**src/rtl/flap_input_ctrl.sv**
```systemverilog
// Flap request front end: PS/2 make/break parser plus debounced pushbutton, merged into one sticky flap flag.
// Latency: a FLAP_CODE strobe in cycle N sets flap_pending in N+1; a button press sets it about DEBOUNCE_CYCLES+3 cycles after the raw edge.
// Backpressure: none. Events that arrive during the holdoff window are dropped, not queued; flap_pending holds until flap_ack.
//
// Ports:
//   clock            system clock
//   reset            asynchronous reset, active high
//   ps2_key_data     received PS/2 byte, qualified by ps2_key_pressed
//   ps2_key_pressed  one-cycle strobe per received byte
//   button_n         raw pushbutton, active low, asynchronous to clock
//   flap_ack         one-cycle pulse: the pending flap has been consumed
//   flap_pending     sticky flap request
//   flap_word        {31'b0, flap_pending}, regfile write data for reg2
//   flap_count       accepted flaps since reset, wraps 255->0
//   key_held         FLAP_CODE currently held down, per make/break tracking
module flap_input_ctrl #(
  parameter logic [7:0] FLAP_CODE       = 8'h29,
  parameter int         DEBOUNCE_CYCLES = 500000,
  parameter int         HOLDOFF_CYCLES  = 2500000,
  parameter int         CNT_W           = 22
) (
  input  logic        clock,
  input  logic        reset,
  input  logic [7:0]  ps2_key_data,
  input  logic        ps2_key_pressed,
  input  logic        button_n,
  input  logic        flap_ack,
  output logic        flap_pending,
  output logic [31:0] flap_word,
  output logic [7:0]  flap_count,
  output logic        key_held
);

  localparam logic [7:0]       PS2_EXT   = 8'hE0;
  localparam logic [7:0]       PS2_BRK   = 8'hF0;
  localparam logic [CNT_W-1:0] DB_LAST   = CNT_W'(DEBOUNCE_CYCLES - 1);
  localparam logic [CNT_W-1:0] HOLD_LOAD = CNT_W'(HOLDOFF_CYCLES);
  localparam logic [CNT_W-1:0] CNT_ONE   = CNT_W'(1);

  typedef enum logic [1:0] {
    S_IDLE    = 2'd0,
    S_EXT     = 2'd1,
    S_BRK     = 2'd2,
    S_EXT_BRK = 2'd3
  } ps2_state_t;

  ps2_state_t       r_state;
  ps2_state_t       w_state_nxt;
  logic             w_kev;
  logic             w_held_set;
  logic             w_held_clr;
  logic             r_key_held;

  logic             r_sync1;
  logic             r_sync2;
  logic             r_btn_stable;
  logic [CNT_W-1:0] r_db_cnt;
  logic             r_bev;

  logic             w_accept;
  logic [CNT_W-1:0] r_holdoff;
  logic             r_pending;
  logic [7:0]       r_count;

  // ---------------------------------------------------------------------------
  // PS/2 parser. Only a fresh make of FLAP_CODE from IDLE is a key event;
  // typematic repeats arrive while key_held is already set and are ignored.
  // ---------------------------------------------------------------------------
  always_ff @(posedge clock or posedge reset) begin
    if (reset) begin
      r_state <= S_IDLE;
    end else begin
      r_state <= w_state_nxt;
    end
  end

  always_comb begin
    w_state_nxt = r_state;
    w_kev       = 1'b0;
    w_held_set  = 1'b0;
    w_held_clr  = 1'b0;
    if (ps2_key_pressed) begin
      case (r_state)
        S_IDLE: begin
          if (ps2_key_data == PS2_EXT) begin
            w_state_nxt = S_EXT;
          end else if (ps2_key_data == PS2_BRK) begin
            w_state_nxt = S_BRK;
          end else begin
            w_state_nxt = S_IDLE;
            if (ps2_key_data == FLAP_CODE) begin
              w_kev      = ~r_key_held;
              w_held_set = 1'b1;
            end
          end
        end
        // Extended keys share make codes with normal keys; swallow them.
        S_EXT: begin
          w_state_nxt = (ps2_key_data == PS2_BRK) ? S_EXT_BRK : S_IDLE;
        end
        S_BRK: begin
          w_state_nxt = S_IDLE;
          if (ps2_key_data == FLAP_CODE) begin
            w_held_clr = 1'b1;
          end
        end
        S_EXT_BRK: begin
          w_state_nxt = S_IDLE;
        end
        default: begin
          w_state_nxt = S_IDLE;
        end
      endcase
    end
  end

  always_ff @(posedge clock or posedge reset) begin
    if (reset) begin
      r_key_held <= 1'b0;
    end else if (w_held_set) begin
      r_key_held <= 1'b1;
    end else if (w_held_clr) begin
      r_key_held <= 1'b0;
    end
  end

  // ---------------------------------------------------------------------------
  // Button: two-flop synchronizer, then a debounce counter that runs only
  // while the synced level disagrees with the stable level. Any bounce back
  // to the stable level restarts the count. A press (stable 1->0) produces a
  // one-cycle event; a release produces nothing.
  // ---------------------------------------------------------------------------
  always_ff @(posedge clock or posedge reset) begin
    if (reset) begin
      r_sync1      <= 1'b1;
      r_sync2      <= 1'b1;
      r_btn_stable <= 1'b1;
      r_db_cnt     <= '0;
      r_bev        <= 1'b0;
    end else begin
      r_sync1 <= button_n;
      r_sync2 <= r_sync1;
      r_bev   <= 1'b0;
      if (r_sync2 == r_btn_stable) begin
        r_db_cnt <= '0;
      end else if (r_db_cnt == DB_LAST) begin
        r_btn_stable <= r_sync2;
        r_db_cnt     <= '0;
        r_bev        <= ~r_sync2;
      end else begin
        r_db_cnt <= r_db_cnt + CNT_ONE;
      end
    end
  end

  // ---------------------------------------------------------------------------
  // Merge, rate limit and pending flag. A key and a button event in the same
  // cycle count once. A new accept beats a simultaneous ack so no flap is lost.
  // ---------------------------------------------------------------------------
  assign w_accept = (w_kev | r_bev) & (r_holdoff == '0);

  always_ff @(posedge clock or posedge reset) begin
    if (reset) begin
      r_holdoff <= '0;
      r_count   <= 8'd0;
      r_pending <= 1'b0;
    end else begin
      if (w_accept) begin
        r_holdoff <= HOLD_LOAD;
        r_count   <= r_count + 8'd1;
      end else if (r_holdoff != '0) begin
        r_holdoff <= r_holdoff - CNT_ONE;
      end

      if (w_accept) begin
        r_pending <= 1'b1;
      end else if (flap_ack) begin
        r_pending <= 1'b0;
      end
    end
  end

  assign flap_pending = r_pending;
  assign flap_word    = {31'b0, r_pending};
  assign flap_count   = r_count;
  assign key_held     = r_key_held;

endmodule
```
**config.mk**
```make
export PLATFORM = ihp-sg13g2
export DESIGN_NAME = flap_input_ctrl
export DESIGN_NICKNAME = d
export VERILOG_FILES = /design/src/rtl/flap_input_ctrl.sv
export SDC_FILE = /design/constraint.sdc
export NUM_CORES = 1
export LEC_CHECK = 0
export BUFFER_PORTS_ARGS = -buffer_cell sg13g2_buf_4
export CORE_ASPECT_RATIO = 1.1
export CORE_MARGIN = 25
export CORE_UTILIZATION = 50
export CTS_CLUSTER_SIZE = 4
export DETAILED_ROUTE_END_ITERATION = 10
export PLACE_DENSITY_LB_ADDON = 0.2
export REMOVE_ABC_BUFFERS = 1
export SLEW_MARGIN = 10
export SYNTH_ARGS = -nofsm -noshare
export SYNTH_HDL_FRONTEND = slang
export SYNTH_SLANG_ARGS = --single-unit
```
**constraint.sdc**
```tcl
create_clock -name clock -period 3 [get_ports clock]
set_clock_uncertainty 0.1 [all_clocks]
set_input_delay 0.15 -clock clock [delete_from_list [all_inputs] [get_ports clock]]
set_output_delay 0.15 -clock clock [all_outputs]
set_load 0.005 [all_outputs]
```
==> results of run 1 <==
## report_power, final
part	total (uW)	internal, uW	switching [uW]
registers	1070	1060	3.16
clock network	626	405	221
logic	45.4	19.2	26.2
total	1740	1490	251
## registers in the layout, summed over array words and instances (netlist names)
name / count
r_db_cnt: 22
r_holdoff: 22
flap_count: 8
r_state: 2
flap_pending: 1
key_held: 1
r_bev: 1
r_btn_stable: 1
r_sync1: 1
r_sync2: 1
## worst reg2reg max path: stages, from the launching register on
cell           delay [ns]
dfrbpq_1             0.18
nor2_1               0.09
and4_1               0.19
nand3_1              0.10
dlygate4sd3_1        0.40
o21ai_1              0.07
dlygate4sd3_1        0.37
## per-stage QoR
| step | area, um2 | setup WS, ns | util, % | cells |
|---|---|---|---|---|
| final | 6356 | 1.320 | 60.73 | 371 |
| after global routing | 6356 | 1.237 | 60.73 | 371 |
| after CTS | 6356 | 1.335 | 60.73 | 371 |
| after detailed placement | 5795 | 1.425 | 55.37 | 341 |
| after global placement | 5795 | 1.432 | 55.37 | 341 |
| after floorplan | 5345 | 1.490 | - | 302 |
## kinds of logic after synthesis
group | after synthesis | share of synthesized area, %
simple gates | 124 | 21.87
flops | 60 | 54.02
buf+inv | 59 | 7.569
xor+xnor | 41 | 10.94
compound gates | 25 | 4.468
mux | 3 | 1.000
other cells | 1 | 0.1334
## synth_stat cells (all sizes together) (4+ instances only)
cell and count:
nand3 11, nand2b 5, or3 4, xor2 19, dfrbpq 60, xnor2 22
or4 5, o21ai 13, buf 41, nand4 5, nor4 14, a21oi 9
and4 6, nor2 34, nand2 14, and2 4, nor3 17, inv 18
## what timing repair did
item | CTS | global route
hold buffers | 9 | 0
endpoints found under the hold margin | 5 | 0
setup buffers | 0 | 0
## final timing paths
check	from	to	slack (ns)	cells after the start
min reg2reg	r_sync1	r_sync2	0.09	0
min	reset	r_db_cnt[0]	0.009	2
max	ps2_key_data[4]	key_held	1.32	8
max reg2reg	r_state[0]	key_held	1.39	6
max in group asynchronous	reset	r_btn_stable	2.09	5
min in group clock	r_sync1	r_sync2	0.09	0
## layer usage
layer   GRT usage (%)  up-vias  share of wire, %
Metal5              0        -                 0
Metal4              0        0               1.4
Metal3          7.454       20                39
Metal2          14.23      962                60
Metal1              -     1154                 -
## final cells by class
type	instances	area [um2]
fillers	527	4110
multi-input cells	193	2083
clock buffers	17	391.9
inverters	18	97.98
clock inverters	4	21.77
flip-flops and latches	60	2939
tie cells	31	225.0
repair buffers	48	596.9
==> summary.md, run 1 <==
| Metric | Value |
|---|---|
| Violated checks | `max-fanout violations` |
| Crit path launch type | `input pin` |
| Commonest non-fill, non-tap cell in the layout | `dfrbpq_1` |
| Dominant cells by area after synthesis | `dfrbpq_1, xnor2_1, xor2_1, buf_1, nor2_1` |
| CTS root buffer | `buf_4` |
| CP required | `3.11 ns` |
| Initial antenna violation count | `0` |
| Fin. Hold Viols | `0` |
| Worst-Skew Late Latency | `about 0.33 ns` |
| GRT overflow | `0` |
| Final wirelength | `between 8000 and 9000 um` |
| CTS tree | `built` |
| Synthesized area | `between 5000 and 6000 um2` |
| Max Clk Rate | `about 600 MHz` |
| Number of remaining DRC errors | `0` |
| Drt initial violations | `about 130` |
| Die area | `23830 um2` |
| Diode count | `0` |
| Vias in the first global route | `~2300` |
| Pins over their fanout limit | `1` |
| Dpl hpwl | `between 6000 and 7000 um` |
| Total power | `between 1500 and 2000 uW` |
| Hold crit path type | `in -> async` |
| CTS Buffer Depth | `2` |
| Synth cell types | `29` |
| Critical path class | `in -> reg` |
| Vias post-DR | `~2100` |
| Largest area contributor in the netlist | `dfrbpq_1` |
| Worst vdd ir | `about 1.6 mV` |
| TritonCTS Buffers | `17` |
| Placer Congestion | `~0.54` |
| Die Height | `between 150 and 200 um` |
| H-tree depth | `4` |
| Tap cells | `0` |
| Routed length per placed instance | `around 23 um` |
| First-pass GRT wire length | `between 10000 and 15000 um` |
| Crit Path Max Fanout | `2` |
| Tot GR Track Use | `5.251%` |
| CP arrival | `between 1.5 and 2 ns` |
| Sequential element share of the synthesized area | `54.02%` |
| Critical Path, Cell by Cell | `dlygate4sd3_1 > buf_4 > nor2_1 > and4_1 > nand3_1 > dlygate4sd3_1 > o21ai_1 > dlygate4sd3_1` |
| Mapped Cells | `roughly 310` |
| Slew @ Worst Pin | `around 0.34 ns` |
| Max-slew violations | `0` |
| Initial Utilization | `approximately 52%` |
| Ys flop type | `dfrbpq_1` |
| Slowest cell on crit path | `dlygate4sd3_1` |
| IO Count | `55` |
| Largest net degree at the start of global routing | `17` |
| Rows | `28` |
| Max_slew headroom | `a little under 90%` |
| Period utilization | `a little under three fifths` |
| Drt pass-1 iters | `4` |
| Leakage | `approximately 0.30 uW` |
| Synth top area share | `around 54%` |
| DR vias/cell | `5.757` |
| Synthesized area per cell | `around 17 um2` |
| Pwr/cell area | `between 200 and 300 nW/um2` |
| DRT Metal2 WL | `between 5000 and 6000 um` |
| Die X-Extent | `149.5 um` |
| Crit-path most repeated cell | `dlygate4sd3_1` |
| Share of cells above drive strength 1 | `around 12%` |
| Final setup fails | `0` |
| Cts repair resizes | `0` |
| Layout Nets | `roughly 380` |
| Delay-heaviest family, CP | `buffers and inverters` |
| Core area | `around 10000 um2` |
| Flops & latches, synth | `60` |
| Setup_tns | `0 ns` |
| Clk sinks | `60` |
| RSZ-0062 raised after global routing | `false` |
| WHS | `around 0.0086 ns` |
| Max_cap viols | `0` |
| Metal4 wire len | `116 um` |
| WP buf/inv | `4` |
| Crit end category | `flop` |
| Commonest cells after routing, fill and taps aside | `dfrbpq_1, nor2_1, tielo, buf_4` |
| Area delta synth->final | `16.81%` |
| Clock slew at reported path FFs | `roughly 0.030 ns` |
| Port bufs | `23` |
| Status | `finished, violations left` |
| Routed wl Metal3 | `between 3000 and 4000 um` |
| Post-layout min period | `~1.7 ns` |
| Synth warnings | `1` |
| Antenna viol nets, final | `0` |
| CP peak stage delay | `roughly 0.40 ns` |
No activity file was read; power rests on OpenSTA's default activity.
==> run 2, diff against run 1 <==
clock period = 1.38 ns   (was 3 ns; I/O delays follow)
==> summary.md, run 2 (synthesis gave the netlist of run 1 again) <==
| Metric | Value |
|---|---|
| Status | `finished, violations left` |
| Routed length per placed instance | `between 20 and 25 um` |
| Reg2Reg Depth | `6` |
| Max_slew headroom | `89.59%` |
| Port bufs | `23` |
| CTS root buffer | `buf_4` |
| Commonest cells after routing, fill and taps aside | `dfrbpq_1, nor2_1, tielo, buf_4` |
| Initial antenna violation count | `0` |
| Area delta synth->final | `22.84%` |
| CTS Buffer Depth | `2` |
| Post-layout min period | `between 1 and 1.5 ns` |
| Crit end category | `flop` |
| DR vias/cell | `5.614` |
| Fin. Hold Viols | `0` |
| Pins over their fanout limit | `1` |
| Reg2reg setup slack | `between 0.05 and 0.06 ns` |
| RSZ-0062 raised after global routing | `true` |
| Final Cell Area | `between 6000 and 7000 um2` |
| Final setup fails | `0` |
| Hold crit path type | `in -> reg` |
| Leakage | `around 0.28 uW` |
| Antenna viol nets, final | `0` |
| Critical path class | `reg -> reg` |
| Vias in the first global route | `roughly 2300` |
| Core area | `10470 um2` |
| Clk sinks | `60` |
| Hold path depth | `5` |
| Number of remaining DRC errors | `0` |
| Die Height | `159.4 um` |
| Violated checks | `max-fanout violations` |
| Period utilization | `around 96%` |
| Crit Path Max Fanout | `6` |
| First-pass GRT wire length | `14440 um` |
| Max-slew violations | `0` |
| IO Count | `55` |
| GRT overflow | `0` |
| HP Start | `ps2_key_data[3]` |
| Worst-Skew Late Latency | `approximately 0.33 ns` |
| Max Clk Rate | `~760 MHz` |
| Share of cells above drive strength 1 | `17.01%` |
| CTS tree | `built` |
| Tot GR Track Use | `roughly 5.5%` |
| Total power | `3791 uW` |
| Placed cell area | `between 5000 and 6000 um2` |
| Drt pass-1 iters | `4` |
| Layout Nets | `405` |
| CP required | `between 1 and 1.5 ns` |
| Diode count | `0` |
| Reg-to-reg endpoint | `flap_count[7]` |
| Worst vdd ir | `between 7 and 8 mV` |
| Max_cap viols | `0` |
| Final wirelength | `between 9000 and 10000 um` |
| Drt initial violations | `93` |
| Setup_tns | `0 ns` |
| Commonest non-fill, non-tap cell in the layout | `dfrbpq_1` |
| H-tree depth | `4` |
| Initial Utilization | `51.99%` |
| Placer Congestion | `around 0.54` |
| Rows | `28` |
| Dpl hpwl | `6861 um` |
| Tap cells | `0` |
| Clock slew at reported path FFs | `0.03 ns` |
| Vias post-DR | `2212` |
| CP arrival | `around 1.4 ns` |
| Pwr/cell area | `around 570 nW/um2` |
| Largest net degree at the start of global routing | `17` |
| TritonCTS Buffers | `17` |
| Slew @ Worst Pin | `around 0.26 ns` |
| Die X-Extent | `between 100 and 150 um` |
| Crit path launch type | `flop` |
| Die area | `~24000 um2` |
| Worst Hold Endpoint | `r_state[0]` |
| Worst flop-to-flop path startpoint | `r_holdoff[3]` |
==> run 2: per-stage QoR <==
stage / hold WS [ns] / util (%) / cells / setup slack [ns]
after floorplan: 0.01984 / - / 302 / -0.08675
after global placement: 0.08432 / 56.99 / 358 / 0.07262
after detailed placement: 0.08894 / 56.99 / 358 / -0.03045
after CTS: 0.005511 / 63.23 / 393 / 0.008180
after global routing: 0.01914 / 63.87 / 394 / -0.01026
final: 0.01269 / 63.87 / 394 / 0.05559
==> run 2: final cells by class <==
type / count / area (um2)
flip-flops and latches: 60 / 2939
repair buffers: 71 / 861.8
clock inverters: 4 / 21.77
clock buffers: 17 / 391.9
multi-input cells: 193 / 2146
tie cells: 31 / 225.0
fillers: 525 / 3781
inverters: 18 / 97.98
==> run 2: worst max-delay path by stage <==
stage / from / to / depth (start not counted)
floorplan: r_db_cnt[0] / r_db_cnt[14] / 5
global placement: r_holdoff[16] / flap_count[5] / 6
detailed placement: r_holdoff[16] / flap_count[0] / 6
CTS: r_holdoff[16] / flap_count[6] / 6
global route: r_holdoff[16] / flap_count[6] / 6
finish: r_holdoff[3] / flap_count[7] / 6
==> run 2: power by group <==
| part | internal (uW) | total [uW] | switching [uW] |
|---|---|---|---|
| Clock | 880 | 1360 | 478 |
| Sequential | 2310 | 2320 | 5.83 |
| Combinational | 54.1 | 116 | 62.1 |
| Total | 3240 | 3790 | 546 |
==> run 2: critical path, stage by stage, from the launching register on <==
cell and delay [ns]:
dfrbpq_1 0.20, nor4_2 0.19, and2_2 0.19, buf_1 0.09, nand4_1 0.14, nor4_1 0.17
xor2_1 0.13
==> run 2: what timing repair did <==
action / CTS / global route
endpoints found under the hold margin: 6 / 0
setup buffers: 0 / 1
cloned: 0 / 0
setup endpoints to repair: 1 / 24
resized for setup: 1 / 10
hold buffers: 14 / 0
pin swaps: 0 / 3
==> run 2: layer usage <==
metal / track usage [%] / vias up / wire length [um]
Metal1: - / 1209 / -
Metal2: 15.16 / 973 / 5361
Metal3: 7.544 / 30 / 3525
Metal4: 0 / 0 / 152
Metal5: 0 / - / 0
==> run 3, diff against run 2 <==
CORE_UTILIZATION = 55   (was 50)
clock period = 1.3 ns   (was 1.38 ns; I/O delays follow)
==> summary.md, run 3 (synthesis gave the netlist of run 1 again) <==
| Metric | Value |
|---|---|
| Worst-Skew Late Latency | `roughly 0.33 ns` |
| Crit Path Max Fanout | `7` |
| CP required | `around 1.4 ns` |
| Drt pass-1 iters | `4` |
| Leakage | `0.2126 uW` |
| Max_slew headroom | `90.52%` |
| Slowest cell on crit path | `and4_1` |
| # fillers | `a little under 400` |
| Setup_tns | `-0.02873 ns` |
| Routed length per placed instance | `about 23 um` |
| Initial antenna violation count | `0` |
| Delay-heaviest family, CP | `simple AND/OR/NAND/NOR gates` |
| Diode count | `0` |
| CTS tree | `built` |
| CP arrival | `1.42 ns` |
| Dpl hpwl | `6963 um` |
| Vias post-DR | `~2300` |
| CP peak stage delay | `approximately 0.23 ns` |
| Vias in the first global route | `around 2400` |
| Tot GR Track Use | `around 5.9%` |
| Number of remaining DRC errors | `0` |
| DR vias/cell | `between 5 and 6` |
| Area delta synth->final | `29.31%` |
| Post-layout min period | `~1.3 ns` |
| Tap cells | `0` |
| Initial Utilization | `around 57%` |
| Critical path class | `reg -> reg` |
| Die Height | `154.3 um` |
| Critical Path, Cell by Cell | `nor4_2 > and4_1 > nand3_1 > buf_4 > buf_1 > nor3_2 > xor2_1` |
| Max_cap viols | `0` |
| Share of cells above drive strength 1 | `21.43%` |
| Max-slew violations | `0` |
| H-tree depth | `4` |
| WP buf/inv | `2` |
| Placer Congestion | `between 0.5 and 0.6` |
| Largest net degree at the start of global routing | `17` |
| Pins over their fanout limit | `1` |
| Final setup fails | `4` |
| Commonest non-fill, non-tap cell in the layout | `dfrbpq_1` |
| WHS | `between 0.01 and 0.015 ns` |
| Clk sinks | `60` |
| Worst vdd ir | `10.25 mV` |
| Antenna viol nets, final | `0` |
| Core area | `between 9000 and 10000 um2` |
| RSZ-0062 raised after global routing | `true` |
| Crit end category | `flop` |
| TritonCTS Buffers | `17` |
| CTS Buffer Depth | `2` |
| Crit path launch type | `flop` |
| Placed cell area | `approximately 6000 um2` |
| Total power | `around 4000 uW` |
| IO Count | `55` |
| Commonest cells after routing, fill and taps aside | `dfrbpq_1, buf_1, nor2_1, tielo, buf_4` |
| Status | `finished, violations left` |
| Multi-input gate area | `approximately 2300 um2` |
| Final wirelength | `~9600 um` |
| Slew @ Worst Pin | `around 0.24 ns` |
| Period utilization | `101.5%` |
| CTS root buffer | `buf_4` |
| Port bufs | `23` |
| Fin. Hold Viols | `0` |
| Max Clk Rate | `757.5 MHz` |
| Hold crit path type | `in -> reg` |
| FF+latch area | `between 2000 and 3000 um2` |
| First-pass GRT wire length | `~15000 um` |
| Die X-Extent | `about 140 um` |
| GRT overflow | `0` |
| Clock slew at reported path FFs | `0.03 ns` |
| Violated checks | `max-fanout violations, negative setup slack` |
| Pwr/cell area | `about 570 nW/um2` |
| Final Cell Area | `between 7000 and 8000 um2` |
| Drt initial violations | `~130` |
| Rows | `27` |
| Layout Nets | `~430` |
| Die area | `between 20000 and 25000 um2` |
| Dpl ws | `-0.04942 ns` |
| Worst setup margin | `-0.02008 ns` |
-- run 3: layer usage --
layer / routed length, um / global-route usage [%] / vias to the layer above
Metal5: 0 / 0 / -
Metal4: 255 / 0.08200 / 0
Metal3: 3372 / 7.697 / 46
Metal2: 5966 / 17.18 / 1016
Metal1: - / - / 1254
-- run 3: worst reg2reg max path, stage delays in order (launching register included) --
cell and delay, ns:
dfrbpq_2 0.19, nor4_2 0.15, and4_1 0.23, nand3_1 0.13, buf_4 0.13, buf_1 0.08
nor3_2 0.08, xor2_1 0.11
-- run 3: area by class of cell --
| type | count | share of cell area (%) |
|---|---|---|
| Sequential cell | 60 | 41.93 |
| Multi-Input combinational cell | 193 | 32.21 |
| Timing Repair Buffer | 97 | 15.39 |
| Clock buffer | 17 | 5.570 |
| Tie cell | 31 | 3.198 |
| Inverter | 18 | 1.392 |
| Clock inverter | 4 | 0.3094 |
-- run 3: stage by stage --
stage / util (%) / cells
6_report: 73.28 / 420
3_3_place_gp: 63.79 / 377
4_1_cts: 70.63 / 411
3_5_place_dp: 63.79 / 377
2_1_floorplan: - / 302
5_1_grt: 73.28 / 420
-- run 3: where the power goes --
group / switching [uW] / internal (uW)
Combinational: 68.8 / 58.3
Clock: 509 / 933
Sequential: 4.29 / 2450
-- run 3: repair_timing --
action | in CTS | in global routing
hold buffers | 13 | 1
pin swaps | 2 | 23
endpoints found under the setup margin | 17 | 37
resized for setup | 4 | 32
setup buffers | 0 | 10
endpoints found under the hold margin | 8 | 2
-- run 3: path summary, 6_finish.rpt --
kind                                      end  cells after the start       startpoint  slack, ns
worst max-delay path            flap_count[1]                      7    r_holdoff[15]      -0.02
worst min-delay path                 key_held                      5  ps2_key_data[7]       0.01
worst max register to register  flap_count[1]                      7    r_holdoff[15]      -0.02
worst min register to register        r_sync2                      0          r_sync1       0.09
max in group asynchronous        r_db_cnt[19]                      5            reset       0.37
min in group asynchronous        r_holdoff[7]                      3            reset       0.36
